[config.mk]
export PLATFORM = asap7
export DESIGN_NAME = display_clk_en_gen
export DESIGN_NICKNAME = d
export VERILOG_FILES = /design/src/rtl/display_clk_en_gen.sv
export SDC_FILE = /design/constraint.sdc
export NUM_CORES = 1
export LEC_CHECK = 0
export ABC_AREA = 1
export ABC_CLOCK_PERIOD_IN_PS = 290
export BUFFER_PORTS_ARGS = -buffer_cell BUFx2_ASAP7_75t_R
export CAP_MARGIN = 20
export CORE_MARGIN = 1
export CORE_UTILIZATION = 40
export CORNER = TC
export DETAILED_ROUTE_END_ITERATION = 8
export GPL_TIMING_DRIVEN = 0
export PLACE_DENSITY = 0.64
export SLEW_MARGIN = 20
export SYNTH_ARGS = -nofsm -noshare
export SYNTH_HDL_FRONTEND = slang
export SYNTH_SLANG_ARGS = --single-unit
[constraint.sdc]
# times in ps, capacitances in fF
create_clock -name clk_sys -period 290 [get_ports clk_sys]
set_input_delay 58 -clock clk_sys [delete_from_list [all_inputs] [get_ports clk_sys]]
set_output_delay 58 -clock clk_sys [all_outputs]
set_load 1 [all_outputs]
[src/rtl/display_clk_en_gen.sv]
`default_nettype none
// ============================================================================
// Module      : display_clk_en_gen
// Description : Multi-channel pixel clock-enable generator. Each channel
//               divides clk_sys by a programmable ratio N. It produces a
//               one-cycle pix_ce pulse every N cycles. The channel also
//               sequences a lock phase and a reset-stretch phase before it
//               releases its pixel-domain reset.
//
// Ports
//   clk_sys    : in  system clock, all logic on its rising edge
//   rst        : in  synchronous active-high reset
//   div_ratio  : in  per-channel divide ratio, channel c at [c*DIV_W +: DIV_W]
//   div_update : in  per-channel request to load div_ratio
//   ch_en      : in  per-channel level-sensitive enable
//   pix_ce     : out per-channel clock-enable pulse
//   rst_pix    : out per-channel active-high pixel-domain reset
//   ch_locked  : out per-channel lock indication
//   update_ack : out per-channel one-cycle pulse when a new ratio takes effect
//
// Revision    : 1.0 - initial release
// ============================================================================
module display_clk_en_gen #(
    parameter int NUM_CH      = 2,
    parameter int DIV_W       = 8,
    parameter int LOCK_CYCLES = 16,
    parameter int RST_STRETCH = 4
) (
    input  logic                    clk_sys,
    input  logic                    rst,
    input  logic [NUM_CH*DIV_W-1:0] div_ratio,
    input  logic [NUM_CH-1:0]       div_update,
    input  logic [NUM_CH-1:0]       ch_en,
    output logic [NUM_CH-1:0]       pix_ce,
    output logic [NUM_CH-1:0]       rst_pix,
    output logic [NUM_CH-1:0]       ch_locked,
    output logic [NUM_CH-1:0]       update_ack
);

    localparam int LOCK_W = $clog2(LOCK_CYCLES + 1);
    localparam int STR_W  = $clog2(RST_STRETCH + 1);

    localparam logic [1:0] c_st_off      = 2'd0;
    localparam logic [1:0] c_st_lock     = 2'd1;
    localparam logic [1:0] c_st_rst_hold = 2'd2;
    localparam logic [1:0] c_st_run      = 2'd3;

    localparam logic [DIV_W-1:0]  c_one      = {{(DIV_W-1){1'b0}}, 1'b1};
    localparam logic [LOCK_W-1:0] c_lock_max = LOCK_W'(LOCK_CYCLES);
    localparam logic [LOCK_W-1:0] c_lock_end = LOCK_W'(LOCK_CYCLES - 1);
    localparam logic [STR_W-1:0]  c_str_max  = STR_W'(RST_STRETCH);
    localparam logic [STR_W-1:0]  c_str_end  = STR_W'(RST_STRETCH - 1);

    for (genvar c = 0; c < NUM_CH; c++) begin : g_ch
        logic [1:0]        state_q, state_d;
        logic [DIV_W-1:0]  cnt_q, cnt_d;
        logic [DIV_W-1:0]  ratio_q, ratio_d;
        logic [DIV_W-1:0]  pend_ratio_q, pend_ratio_d;
        logic              pend_q, pend_d;
        logic [LOCK_W-1:0] lock_cnt_q, lock_cnt_d;
        logic [STR_W-1:0]  str_cnt_q, str_cnt_d;
        logic              pix_ce_q, pix_ce_d;
        logic              rst_pix_q, rst_pix_d;
        logic              locked_q, locked_d;
        logic              ack_q, ack_d;

        logic [DIV_W-1:0]  w_raw_ratio;
        logic [DIV_W-1:0]  w_req_ratio;
        logic              w_last;

        assign w_raw_ratio = div_ratio[c*DIV_W +: DIV_W];
        // A requested ratio of zero behaves as divide-by-one.
        assign w_req_ratio = (w_raw_ratio == '0) ? c_one : w_raw_ratio;
        // The last cycle of the current period. The stored ratio is never 0.
        assign w_last      = (cnt_q == (ratio_q - c_one));

        always_comb begin
            state_d      = state_q;
            cnt_d        = cnt_q;
            ratio_d      = ratio_q;
            pend_ratio_d = pend_ratio_q;
            pend_d       = pend_q;
            lock_cnt_d   = lock_cnt_q;
            str_cnt_d    = str_cnt_q;
            pix_ce_d     = 1'b0;
            rst_pix_d    = rst_pix_q;
            locked_d     = locked_q;
            ack_d        = 1'b0;

            if (state_q == c_st_off) begin
                cnt_d      = '0;
                lock_cnt_d = '0;
                str_cnt_d  = '0;
                rst_pix_d  = 1'b1;
                locked_d   = 1'b0;
                pend_d     = 1'b0;
                // No period is running, so a new ratio can take effect at once.
                if (div_update[c]) begin
                    ratio_d = w_req_ratio;
                    ack_d   = 1'b1;
                end
                if (ch_en[c]) begin
                    state_d = c_st_lock;
                end
            end else if (!ch_en[c]) begin
                // A disable outranks any update in the same cycle and
                // drops a pending one.
                state_d    = c_st_off;
                cnt_d      = '0;
                lock_cnt_d = '0;
                str_cnt_d  = '0;
                rst_pix_d  = 1'b1;
                locked_d   = 1'b0;
                pend_d     = 1'b0;
            end else begin
                cnt_d    = w_last ? '0 : (cnt_q + c_one);
                pix_ce_d = w_last;

                // A pending ratio takes effect on the pulse that ends the
                // current period, so no period is ever truncated.
                if (w_last && pend_q) begin
                    ratio_d = pend_ratio_q;
                    ack_d   = 1'b1;
                    pend_d  = 1'b0;
                end
                // A fresh request replaces any ratio still waiting. If it
                // arrives on the boundary cycle it waits for the next pulse.
                if (div_update[c]) begin
                    pend_d       = 1'b1;
                    pend_ratio_d = w_req_ratio;
                end

                // Sequencing counts the registered pulse, so a status
                // output changes in the cycle after the pulse that
                // completes its count.
                if (pix_ce_q) begin
                    case (state_q)
                        c_st_lock: begin
                            if (lock_cnt_q != c_lock_max) begin
                                lock_cnt_d = lock_cnt_q + 1'b1;
                            end
                            if (lock_cnt_q == c_lock_end) begin
                                state_d  = c_st_rst_hold;
                                locked_d = 1'b1;
                            end
                        end
                        c_st_rst_hold: begin
                            if (str_cnt_q != c_str_max) begin
                                str_cnt_d = str_cnt_q + 1'b1;
                            end
                            if (str_cnt_q == c_str_end) begin
                                state_d   = c_st_run;
                                rst_pix_d = 1'b0;
                            end
                        end
                        default: begin
                        end
                    endcase
                end
            end
        end

        always_ff @(posedge clk_sys) begin
            if (rst) begin
                state_q      <= c_st_off;
                cnt_q        <= '0;
                ratio_q      <= c_one;
                pend_ratio_q <= c_one;
                pend_q       <= 1'b0;
                lock_cnt_q   <= '0;
                str_cnt_q    <= '0;
                pix_ce_q     <= 1'b0;
                rst_pix_q    <= 1'b1;
                locked_q     <= 1'b0;
                ack_q        <= 1'b0;
            end else begin
                state_q      <= state_d;
                cnt_q        <= cnt_d;
                ratio_q      <= ratio_d;
                pend_ratio_q <= pend_ratio_d;
                pend_q       <= pend_d;
                lock_cnt_q   <= lock_cnt_d;
                str_cnt_q    <= str_cnt_d;
                pix_ce_q     <= pix_ce_d;
                rst_pix_q    <= rst_pix_d;
                locked_q     <= locked_d;
                ack_q        <= ack_d;
            end
        end

        assign pix_ce[c]     = pix_ce_q;
        assign rst_pix[c]    = rst_pix_q;
        assign ch_locked[c]  = locked_q;
        assign update_ack[c] = ack_q;
    end

endmodule
`default_nettype wire
# == Yosys cells after proc, flatten, opt, wreduce, memory -nomap -nowiden ==
# Cells that the tools add are included.
# totals
out_inout_bits,8
input_bits,22
ff_bits,78
word_cells,126
# classes
n_bitwise,4
addsub,8
muxes,36
n_reduce_logical,30
n_eq_ne,26
# op_table
op,count
$mux W8,10
$reduce_and A3 Y1,12
$mux W2,12
$add A8 B1 Y8 const B,2
$eq A8 B8 Y1,2
$logic_not A8 Y1,2
$ne A4 B4 Y1 const B,4
$sub A8 B1 Y8 const B,2
$mux W1,12
$reduce_bool A2 Y1,6
$add A5 B1 Y5 const B,2
$eq A5 B4 Y1 const B,2
$ne A5 B5 Y1 const B,2
$reduce_and A5 Y1,2
$ne A2 B2 Y1 const B,4
$ne A4 B1 Y1 const B,2
$pmux W2 S2,2
$reduce_or A4 Y1,2
$add A3 B1 Y3 const B,2
$eq A3 B2 Y1 const B,2
$ne A3 B1 Y1 const B,2
$ne A3 B3 Y1 const B,2
$reduce_or A3 Y1,2
$eq A2 B1 Y1 const B,2
4 further kinds,10

# == Longest topological paths before layout ==
# Gate-level depths: netlist of the first run.
# logic_depth
ltp_word,6
depth_mapped,12
mapped_depth_nobuf,12

# == Worst setup path before layout of the first run ==
# Ideal clock, no wire load.
# synth_timing
path_type,register to register
from,reg g_ch[0].ratio_q[0]
to,reg g_ch[0].ratio_q[1]
arrival_ps,298.4
period_less_slack_ps,318.9
setup_ps,20.6
t_required_ps,269.4
stages_incl_launch_ff,11
n_path_buf,0
slack_ps,-28.9
cell_sequence,DFFHQNx1 NAND3x2 INVx3 NAND2x1 AO21x2 INVx1 AOI21x1 NAND3x2 OAI21x1 NOR2x1 NOR2x1
# synth_via
elab_chain_len,5
# synth_lines
item,line,text
from (decl),57,"logic [DIV_W-1:0] ratio_q, ratio_d;"
from (signal assigned),167,ratio_q <= c_one;
from (signal assigned),179,ratio_q <= ratio_d;
$sub A8 B1 Y8,75,assign w_last = (cnt_q == (ratio_q - c_one));
$eq A8 B8 Y1,75,
$logic_and A1 B1 Y1,121,if (w_last && pend_q) begin
$reduce_bool A2 Y1 (no source line),--,
$reduce_and A3 Y1 (no source line),--,
# Every way passes these cells.
# A chain may end at the register's enable or synchronous reset.

# == Worst setup path in the final report of the first run ==
# layout_timing
from,reg g_ch[0].ratio_q[0]
to,reg g_ch[0].ratio_q[2]
# The elaborated chain is that of the path after synthesis.

==> run summary, run 1 <==
status -> finished, violations left
violated checks -> setup timing
Bufs on Longest Clock Path -> 2
CP arrival -> 372 ps
Avg Cell Area, Syn -> 0.121 sq um
Cell Area, Synth -> 69.9 sq um
total CTS buffers -> 9
crit path max fanout -> 10
Non-Filler Instances -> 736
# DRC -> 0
Die ar. -> 231 sq um
Net Switching -> 611 uW
Syn Nets -> 601
Global Route Usage Sum -> 0.0656
drt total wl -> 1.19 mm
required time of the worst setup path -> 350 ps
RSZ-0062 raised after global routing -> true
Core Rows -> 48
starting DRC count in detailed routing -> 44
Hold WS -> 17.0 ps
Worst Path Class, Setup -> reg -> reg
vias in the first global route -> 4,458
Final Max Slew Viols -> 0
Die H -> 15.2 microns
Gate Count Post-Synth -> 579
global-route wire length before repair -> 1.98 mm
minimum clock period -> 312 ps
Switching Share -> 0.416
final setup TNS -> -452 ps
worst vdd ir -> 4380 uV
synth cell count leaders -> INVx1, DFFHQNx1, NOR2x1, AND3x1, NAND2x1
placed wire-length estimate -> 912 microns
drt wl/cell -> 1.62 microns
Final GP Congestion -> 0.532
combinational share of power -> 0.563
global route overflow -> 0
Clock Skew -> 3.63 ps
hold buffers post-CTS -> 0
Final period util -> 1.07
final setup fails -> 33
fmax -> 3.21 GHz
Initial Utilization -> 0.409
count leader, synth -> INVx1
cell taking the most area after synthesis -> DFFHQNx1
# port buffers -> 28
yosys warns -> 1
via/cell ratio -> 6.26
CP endpoint kind -> register
layout net count -> 658
fraction of layout cells with a size suffix above 1 -> 0.311
Int Power -> 857 uW
area of the multi-input gates -> 41.2 sq um
Post-synth top flop -> DFFHQNx1
register area share after synthesis -> 0.326
Total Power -> 1.47 mW
final setup margin -> -21.6 ps
FF+latch area -> 22.8 sq um
Seq cells post-synth -> 78
H-Tree Depth -> 3
Worst Tran Pin Value -> 98.8 ps
Startpoint Class -> register
relative slew slack -> 0.691
Post-DRT Antenna Nets -> 0
ys async rst share -> 0
top cell type's share of synthesized area -> 0.326
ant diodes -> 0
largest net degree at the start of global routing -> 12
max cap viols -> 0
pre-CTS setup slack -> -49.1 ps
Inst Count DP -> 703
Vias -> 4,611
Netlist cell types -> 31
Leakage -> 68.9 nW
top post-synthesis cells by area -> DFFHQNx1, NOR2x1, INVx1
clock latency on the worst-skew pair -> 63 ps
clock-pin transition on the worst setup and hold timing paths -> 23 ps
clock sinks -> 78
CTS root buf -> BUFx4
Clock Power Share -> 0.138
Core ar. -> 171 sq um
DRT Pass-1 Iters -> 4
area grow syn2layout -> 12.6%
P per Cell Area -> 18,700 nW/um^2
CTS tree -> built
Fin. Hold Viols -> 0
power share of the sequential group -> 0.300
IO Count -> 30
worst hold path class -> in -> reg
number of fill cells -> 884
DIE WIDTH -> 15.2 microns
## final timing paths
check,start,to,slack [ps],cells past startpoint
worst max-delay path,g_ch[0].ratio_q[0]$_SDFFE_PP1P_,g_ch[0].ratio_q[2]$_SDFFE_PP0P_,-22,10
worst min-delay path,rst,g_ch[0].ratio_q[0]$_SDFFE_PP1P_,17,3
worst max register to register,g_ch[0].ratio_q[0]$_SDFFE_PP1P_,g_ch[0].ratio_q[2]$_SDFFE_PP0P_,-22,10
worst min register to register,g_ch[1].rst_pix_q$_SDFFE_PP1P_,g_ch[1].rst_pix_q$_SDFFE_PP1P_,54,1
## power by group through the flow
stage               Clock (mW)  Sequential [mW]  Combinational [mW]
floorplan                    0            0.456               0.686
global placement             0            0.463               0.744
detailed placement           0            0.464               0.752
CTS                      0.207            0.440               0.808
global route             0.217            0.443               0.866
finish                   0.202            0.440               0.826
## cell families after synthesis
| logic type | count (synthesis) | synth area share |
|---|---|---|
| DFF | 78 | 0.326 |
| and+or+nand+nor | 214 | 0.312 |
| AOI/OAI and AO/OA | 133 | 0.203 |
| xor gates and xnor gates | 29 | 0.0676 |
| buffers and inverters | 125 | 0.0920 |
## layout by cell type (no fill, tap or decap), drive strengths merged
cell      n
AO22      1
AND2     21
NAND2    44
OR4       3
BUF      85
AOI211    1
AOI21    25
XNOR2     5
OR3      10
OAI21    31
OA21     30
NAND3    16
INV     101
NOR3     12
AO21     34
XOR2     24
DFFHQN   78
AND3     42
AND4      3
OA211    11
NOR2     61
OR2       2
## cell type report
class,count,share of cell area
Buffer,24,0.0252
Clock buffer,15,0.0206
Inverter,101,0.0569
Multi-Input combinational cell,376,0.523
Sequential cell,78,0.289
Tap cell,96,0.0356
Timing Repair Buffer,46,0.0489
## through the flow
step | area (sq um) | util
2_1_floorplan | 70.0 | -
3_3_place_gp | 74.8 | 0.438
3_5_place_dp | 74.8 | 0.438
4_1_cts | 77.9 | 0.456
5_1_grt | 78.7 | 0.461
6_report | 78.7 | 0.461
## worst max-delay path: stages, from the launching register on
cell      delay [ps]
DFFHQNx2          74
NAND3x2           21
BUFx6f            23
XOR2x2            32
XOR2x1            28
NAND3x1           19
NOR3x1            21
AOI21x1           20
BUFx6f            26
AND2x2            26
NOR2x2            10
## what timing repair did
action	4_1_cts	5_1_grt
setup endpoints to repair	43	33
gates resized for setup	2	7
setup buffers	14	4
pin swaps	10	16
## metal layers
| metal | routed length, microns | share of wire | vias up | track usage |
|---|---|---|---|---|
| M1 | - | - | 1954 | - |
| M2 | 520 | 0.44 | 2493 | 0.150 |
| M3 | 577 | 0.48 | 144 | 0.130 |
| M4 | 73 | 0.061 | 20 | 0.0251 |
| M5 | 20 | 0.017 | 0 | 0.0139 |
| M6 | 0 | 0 | 0 | 0 |
| M7 | 0 | 0 | - | 0 |
## flip-flops by register name, indices dropped and copies added (netlist names)
name / flops
g_ch.rst_pix_q: 2
g_ch.ack_q: 2
g_ch.pend_ratio_q: 16
g_ch.locked_q: 2
g_ch.ratio_q: 16
g_ch.lock_cnt_q: 10
g_ch.state_q: 4
g_ch.cnt_q: 16
g_ch.pend_q: 2
g_ch.pix_ce_q: 2
g_ch.str_cnt_q: 6
No activity file was read; power rests on OpenSTA's default activity.
==> run 2: changes to the inputs <==
Settings changed: ABC_AREA 1 to unset, ABC_CLOCK_PERIOD_IN_PS 290 to 380, PLACE_DENSITY 0.64 to 0.63.
Clock period 290 ps to 380 ps, I/O delays scaled along.
==> run 2 against run 1 <==
The flow now finishes without violations. Clock skew up 0.61 ps. Routed wire length fell by 17%. Sequential power decreased by 38%. Total power fell by 63%. Register-to-register slack better by 57 ps. Setup slack improved by 57 ps. Via count is 13% lower. Combinational power shrank 85%. Critical endpoint is now g_ch[0].ratio_q[0]$_SDFFE_PP1P_. Largest power group is now registers.
==> run summary, run 2 <==
status -> completed (was finished, violations left)
Post-synth top flop -> DFFHQNx1 (unchanged)
most frequent cells in the layout -> DFFHQNx1, BUFx2, NAND2x1 (was INVx1, DFFHQNx1, NOR2x1)
Final period util -> 0.906 (was 1.07)
relative slew slack -> 0.682 (was 0.691)
Bufs on Longest Clock Path -> 2 (unchanged)
Inst Count DP -> 581 (was 703)
DRT Pass-1 Iters -> 3 (was 4)
hold buffers post-CTS -> 0 (unchanged)
minimum clock period -> 344 ps (was 312 ps)
number of fill cells -> 737 (was 884)
final instance area -> 66.2 sq um (was 78.7 sq um)
Post-DRT Antenna Nets -> 0 (unchanged)
crit path buf inv count -> 1 (was 2)
synth cell count leaders -> DFFHQNx1, NAND2x1, OA211x2, INVx1, AND3x1 (was INVx1, DFFHQNx1, NOR2x1, AND3x1, NAND2x1)
fraction of layout cells with a size suffix above 1 -> 0.365 (was 0.311)
Util after Layout -> 0.447 (was 0.461)
# DRC -> 0 (unchanged)
Leakage -> 58.8 nW (was 68.9 nW)
top cell type's share of synthesized area -> 0.379 (was 0.326)
IO Count -> 30 (unchanged)
Core ar. -> 148 sq um (was 171 sq um)
layout net count -> 524 (was 658)
Most Frequent Cell on Critical Path -> AO211x2 (was BUFx6f)
final setup fails -> 0 (was 33)
Seq cells post-synth -> 78 (unchanged)
area grow syn2layout -> 10.5% (was 12.6%)
global-route wire length before repair -> 1.67 mm (was 1.98 mm)
Slowest Stage Delay on Critical Path -> 74 ps (about the same)
crit path max fanout -> 10 (unchanged)
RSZ-0062 raised after global routing -> false (was true)
drt total wl -> 990 microns (was 1.19 mm)
Global Route Usage Sum -> 0.0644 (was 0.0656)
Avg Cell Area, Syn -> 0.130 sq um (was 0.121 sq um)
cell taking the most area after synthesis -> DFFHQNx1 (unchanged)
register area share after synthesis -> 0.379 (was 0.326)
Fin. Hold Viols -> 0 (unchanged)
worst vdd ir -> 1820 uV (was 4380 uV)
P per Cell Area -> 8170 nW/um^2 (was 18,700 nW/um^2)
Syn Nets -> 484 (was 601)
clock latency on the worst-skew pair -> 64 ps (was 63 ps)
H-Tree Depth -> 3 (unchanged)
Final GP Congestion -> 0.530 (was 0.532)
CP endpoint kind -> register (unchanged)
Worst Tran Pin Value -> 102 ps (was 98.8 ps)
clock sinks -> 78 (unchanged)
Vias -> 4,002 (was 4,611)
top post-synthesis cells by area -> DFFHQNx1, OA211x2, NAND2x1 (was DFFHQNx1, NOR2x1, INVx1)
top flop regs -> g_ch.cnt_q (16), g_ch.pend_ratio_q (16), g_ch.ratio_q (16) (unchanged)
# port buffers -> 29 (was 28)
Final Max Slew Viols -> 0 (unchanged)
vias in the first global route -> 3,758 (was 4,458)
Post-DP Area -> 64.7 sq um (was 74.8 sq um)
clock-pin transition on the worst setup and hold timing paths -> 24 ps (was 23 ps)
Die H -> 14.2 microns (was 15.2 microns)
largest net degree at the start of global routing -> 13 (was 12)
DIE WIDTH -> 14.2 microns (was 15.2 microns)
CTS root buf -> BUFx4 (unchanged)
commonest non-fill, non-tap cell in the layout -> DFFHQNx1 (was INVx1)
Worst Path Class, Setup -> reg -> reg (unchanged)
Netlist cell types -> 31 (unchanged)
CTS tree -> built (unchanged)
Clock Skew -> 4.24 ps (was 3.63 ps)
required time of the worst setup path -> 433 ps (was 350 ps)
Startpoint Class -> register (unchanged)
yosys warns -> 1 (unchanged)
CP arrival -> 397 ps (was 372 ps)
Slowest-stage cell, CP -> DFFHQNx1 (was DFFHQNx2)
count leader, synth -> DFFHQNx1 (was INVx1)
fmax -> 2.91 GHz (was 3.21 GHz)
via/cell ratio -> 6.70 (was 6.26)
Non-Filler Instances -> 597 (was 736)
drt wl/cell -> 1.66 microns (was 1.62 microns)
Crit path max-delay family -> compound AO/OA/AOI/OAI gates (was simple AND/OR/NAND/NOR gates)
post_cts resized -> 0 (was 2)
Die ar. -> 203 sq um (was 231 sq um)
Total Power -> 541 uW (was 1.47 mW)
placed wire-length estimate -> 734 microns (was 912 microns)
starting DRC count in detailed routing -> 104 (was 44)
max cap viols -> 0 (unchanged)
Core Rows -> 45 (was 48)
global route overflow -> 0 (unchanged)
total CTS buffers -> 9 (unchanged)
worst hold path class -> in -> reg (unchanged)
post-CTS setup buffers -> 0 (was 14)
Gate Count Post-Synth -> 462 (was 579)
Initial Utilization -> 0.404 (was 0.409)
ant diodes -> 0 (unchanged)
Cell Chain, Critical Path -> AND5x1 > XNOR2x1 > OR5x1 > AO211x2 > BUFx6f > OAI21x1 > AO211x2 (was NAND3x2 > BUFx6f > XOR2x2 > XOR2x1 > NAND3x1 > NOR3x1 > AOI21x1 > BUFx6f > AND2x2 > NOR2x2)
ys async rst share -> 0 (unchanged)
Cell Area, Synth -> 59.9 sq um (was 69.9 sq um)
final setup TNS -> 0 ps (was -452 ps)
[run 2: cell count changes after synthesis, sizes merged, moves of 18 or more]
| cell | previous run | this run |
|---|---|---|
| AOI21 | 25 | 7 |
| OA21 | 30 | 10 |
| INV | 101 | 39 |
| NOR2 | 61 | 26 |
| OA211 | 11 | 44 |
| OAI21 | 31 | 8 |
[run 2: per-stage QoR]
step	setup WS (ps)	hold slack [ps]
5_1_grt	24.1	27.1
2_1_floorplan	56.6	52.2
6_report	35.8	31.7
4_1_cts	34.0	29.8
3_5_place_dp	33.3	54.5
3_3_place_gp	35.7	53.9
[run 2: worst reg2reg max path: cells and delay by family, from the launching register on]
family | cells | stage delay (ps)
xor gates and xnor gates | 1 | 13
and+or+nand+nor | 2 | 107
AOI/OAI and AO/OA | 3 | 114
DFF | 1 | 74
buffers and inverters | 1 | 26
[run 2: final cells by class]
type                    count  area [sq um]  share of cell area
plain buffers              26          2.06              0.0310
flip-flops and latches     78          22.7               0.343
repair buffers             29          2.11              0.0319
inverters                  39          1.71              0.0258
clock buffers              14          1.37              0.0207
well taps                  90          2.62              0.0396
clock inverters             2         0.190             0.00286
multi-input cells         319          33.4               0.505
[run 2: path summary, 6_finish.rpt]
kind / start / end / slack, ps / cells past startpoint
setup / recovery: g_ch[0].ratio_q[2]$_SDFFE_PP0P_ / g_ch[0].ratio_q[0]$_SDFFE_PP1P_ / 36 / 7
hold / removal: ch_en[1] / g_ch[1].state_q[1]$_SDFFE_PP0P_ / 32 / 2
setup reg to reg: g_ch[0].ratio_q[2]$_SDFFE_PP0P_ / g_ch[0].ratio_q[0]$_SDFFE_PP1P_ / 36 / 7
hold reg to reg: g_ch[1].locked_q$_SDFFE_PP0P_ / g_ch[1].locked_q$_SDFFE_PP0P_ / 54 / 1
[run 2: kinds of logic (layout without fill, tap and decap cells)]
| family | after synthesis | after routing | synth area share |
|---|---|---|---|
| simple gates | 196 | 196 | 0.303 |
| compound gates | 95 | 95 | 0.179 |
| flops | 78 | 78 | 0.379 |
| buf+inv | 65 | 110 | 0.0628 |
| xor+xnor | 28 | 28 | 0.0757 |
[run 2: power by group]
| group | internal, mW | switching (mW) | total, mW | leakage [nW] |
|---|---|---|---|---|
| logic | 0.0625 | 0.0596 | 0.122 | 39.8 |
| registers | 0.259 | 0.0125 | 0.271 | 17.2 |
| clock network | 0.0628 | 0.0849 | 0.148 | 1.78 |
| total | 0.384 | 0.157 | 0.541 | 58.8 |
[run 2: routing by layer]
metal	part of all wire	up-vias	wire length, microns	global-route usage
M1	-	1667	-	-
M2	0.45	2176	443	0.150
M3	0.46	131	456	0.120
M4	0.060	28	59	0.0212
M5	0.030	0	30	0.0254
M6	0	0	0	0
M7	0	-	0	0
==> run 3: changes to the inputs <==
Settings changed: REMOVE_ABC_BUFFERS set to 1.
==> run 3 against run 2 <==
Fmax decreased by 2.0%. Sequential power increased by 1%. Total power increased by 4.0%. Largest cell class unchanged.
==> run summary, run 3 (synthesized netlist as in run 2, its figures left out) <==
DIE WIDTH -> 14.2 microns (unchanged)
Final period util -> 0.924 (was 0.906)
RR Endpoint -> g_ch[1].cnt_q[4]$_SDFF_PP0_ (was g_ch[0].ratio_q[0]$_SDFFE_PP1P_)
Fin. Hold Viols -> 0 (unchanged)
P per Cell Area -> 8700 nW/um^2 (was 8170 nW/um^2)
clock latency on the worst-skew pair -> 65 ps (was 64 ps)
M2 WL -> 404 microns (was 443 microns)
H-Tree Depth -> 3 (unchanged)
crit path max fanout -> 18 (was 10)
ant diodes -> 0 (unchanged)
Die ar. -> 203 sq um (unchanged)
CP arrival -> 402 ps (was 397 ps)
FF-to-FF setup slack -> 29 ps (was 36 ps)
clock-pin transition on the worst setup and hold timing paths -> 25 ps (was 24 ps)
Slowest Stage Delay on Critical Path -> 84 ps (was 74 ps)
largest net degree at the start of global routing -> 35 (was 13)
top flop regs -> g_ch.cnt_q (16), g_ch.pend_ratio_q (16), g_ch.ratio_q (16) (unchanged)
Core ar. -> 148 sq um (unchanged)
Worst Path Class, Setup -> reg -> reg (unchanged)
Worst Tran Pin Value -> 157 ps (was 102 ps)
# DRC -> 0 (unchanged)
Final GP Congestion -> 0.523 (was 0.530)
Initial Utilization -> 0.404 (unchanged)
status -> completed (unchanged)
required time of the worst setup path -> 431 ps (was 433 ps)
total CTS buffers -> 9 (unchanged)
Slowest-stage cell, CP -> NAND2x1 (was DFFHQNx1)
Clock Skew -> 4.66 ps (was 4.24 ps)
clock sinks -> 78 (unchanged)
Clock Power Share -> 0.320 (was 0.273)
Bufs on Longest Clock Path -> 2 (unchanged)
minimum clock period -> 351 ps (was 344 ps)
Worst Hold Launch -> ch_en[1] (unchanged)
max cap viols -> 0 (unchanged)
global route overflow -> 0 (unchanged)
drt total wl -> 942 microns (was 990 microns)
WHS Path Cells -> 2 (unchanged)
most frequent cells in the layout -> DFFHQNx1, NAND2x1, OA211x2 (was DFFHQNx1, BUFx2, NAND2x1)
pre-CTS setup slack -> -81.6 ps (was 33.3 ps)
post-CTS setup buffers -> 0 (unchanged)
Vias -> 3,880 (was 4,002)
commonest non-fill, non-tap cell in the layout -> DFFHQNx1 (unchanged)
M4 wire len -> 42 microns (was 59 microns)
DR top layer -> M5 (unchanged)
worst vdd ir -> 2390 uV (was 1820 uV)
Die H -> 14.2 microns (unchanged)
relative slew slack -> 0.509 (was 0.682)
fraction of layout cells with a size suffix above 1 -> 0.333 (was 0.365)
Util after Layout -> 0.436 (was 0.447)
Leakage -> 56.5 nW (was 58.8 nW)
# port buffers -> 29 (unchanged)
Hold Path Sink -> g_ch[1].state_q[1]$_SDFFE_PP0P_ (unchanged)
Core Rows -> 45 (unchanged)
area grow syn2layout -> 7.86% (was 10.5%)
Final Max Slew Viols -> 0 (unchanged)
vias in the first global route -> 3,649 (was 3,758)
Inst Count DP -> 555 (was 581)
Int Power -> 409 uW (was 384 uW)
Total Power -> 563 uW (was 541 uW)
Global Route Usage Sum -> 0.0601 (was 0.0644)
CTS root buf -> BUFx4 (unchanged)
CTS tree -> built (unchanged)
placed wire-length estimate -> 680 microns (was 734 microns)
Post-DRT Antenna Nets -> 0 (unchanged)
Most Frequent Cell on Critical Path -> AND3x1 (was AO211x2)
starting DRC count in detailed routing -> 111 (was 104)
layout net count -> 498 (was 524)
Switching Share -> 0.274 (was 0.290)
worst r2r path cells -> 5 (was 7)
drt wl/cell -> 1.65 microns (was 1.66 microns)
power share of the sequential group -> 0.489 (was 0.501)
combinational share of power -> 0.191 (was 0.226)
Non-Filler Instances -> 571 (was 597)
RSZ-0062 raised after global routing -> false (unchanged)
final setup margin -> 28.9 ps (was 35.8 ps)
Net Switching -> 154 uW (was 157 uW)
CP endpoint kind -> register (unchanged)
M3 wire length -> 465 microns (was 456 microns)
fmax -> 2.85 GHz (was 2.91 GHz)
worst hold path class -> in -> reg (unchanged)
final setup fails -> 0 (unchanged)
DRT Pass-1 Iters -> 3 (unchanged)
IO Count -> 30 (unchanged)
Startpoint Class -> register (unchanged)
r2r startpoint -> g_ch[1].state_q[1]$_SDFFE_PP0P_ (was g_ch[0].ratio_q[2]$_SDFFE_PP0P_)
via/cell ratio -> 6.80 (was 6.70)
global-route wire length before repair -> 1.58 mm (was 1.67 mm)
Cell Chain, Critical Path -> NAND2x1 > AND3x1 > INVx1 > NOR2x1 > AND3x1 (was AND5x1 > XNOR2x1 > OR5x1 > AO211x2 > BUFx6f > OAI21x1 > AO211x2)
[run 3: changes by cell type in the layout (fill, tap and decap cells not counted), sizes merged]
cell	delta
BUF	-25
INV	-1
[run 3: metal layers]
metal,up-vias,global-route usage
M6,0,0
M2,2128,0.132
M3,109,0.119
M4,29,0.0200
M7,-,0
M5,0,0.0225
M1,1614,-
[run 3: layout make-up]
type                    count  area [sq um]
clock buffers              15          1.94
clock inverters             1        0.0729
fillers                   725          83.6
inverters                  39          1.72
multi-input cells         319          33.4
flip-flops and latches     78          22.7
well taps                  90          2.62
repair buffers             29          2.11
[run 3: what timing repair did]
action | in CTS | in global routing
setup endpoints to repair | 8 | 0
hold buffers | 0 | 0
resized for setup | 1 | 0
[run 3: power by group through the flow]
stage               logic [mW]  registers, mW  clock network (mW)
global placement         0.107          0.286                   0
detailed placement       0.108          0.286                   0
finish                   0.108          0.275               0.180
CTS                      0.108          0.275               0.182
floorplan               0.0908          0.284                   0
global route             0.113          0.276               0.190
[run 3: through the flow]
stage | hold WS, ps | TNS (ps) | instance area (sq um)
CTS | 27.6 | 0 | 64.6
global route | 26.6 | 0 | 64.6
floorplan | 52.2 | 0 | 57.9
finish | 30.0 | 0 | 64.6
detailed placement | 55.1 | -1275 | 62.6
global placement | 54.0 | -1156 | 62.6
[run 3: critical path: cells and delay by family (launching register included)]
family | cells | cell delay, ps
and+or+nand+nor | 4 | 221
DFF | 1 | 72
buffers and inverters | 1 | 40
[run 3: worst max path at each step]
stage                                          from                         endpoint  slack [ps]  depth (start not counted)
finish              g_ch[1].state_q[1]$_SDFFE_PP0P_      g_ch[1].cnt_q[4]$_SDFF_PP0_          29                          5
global route        g_ch[1].state_q[1]$_SDFFE_PP0P_      g_ch[1].cnt_q[5]$_SDFF_PP0_           7                          5
CTS                 g_ch[1].state_q[1]$_SDFFE_PP0P_      g_ch[1].cnt_q[4]$_SDFF_PP0_          24                          5
detailed placement                              rst      g_ch[1].cnt_q[2]$_SDFF_PP0_         -82                          6
global placement                                rst      g_ch[1].cnt_q[6]$_SDFF_PP0_         -79                          6
floorplan           g_ch[0].ratio_q[1]$_SDFFE_PP0P_  g_ch[0].ratio_q[0]$_SDFFE_PP1P_          57                          6
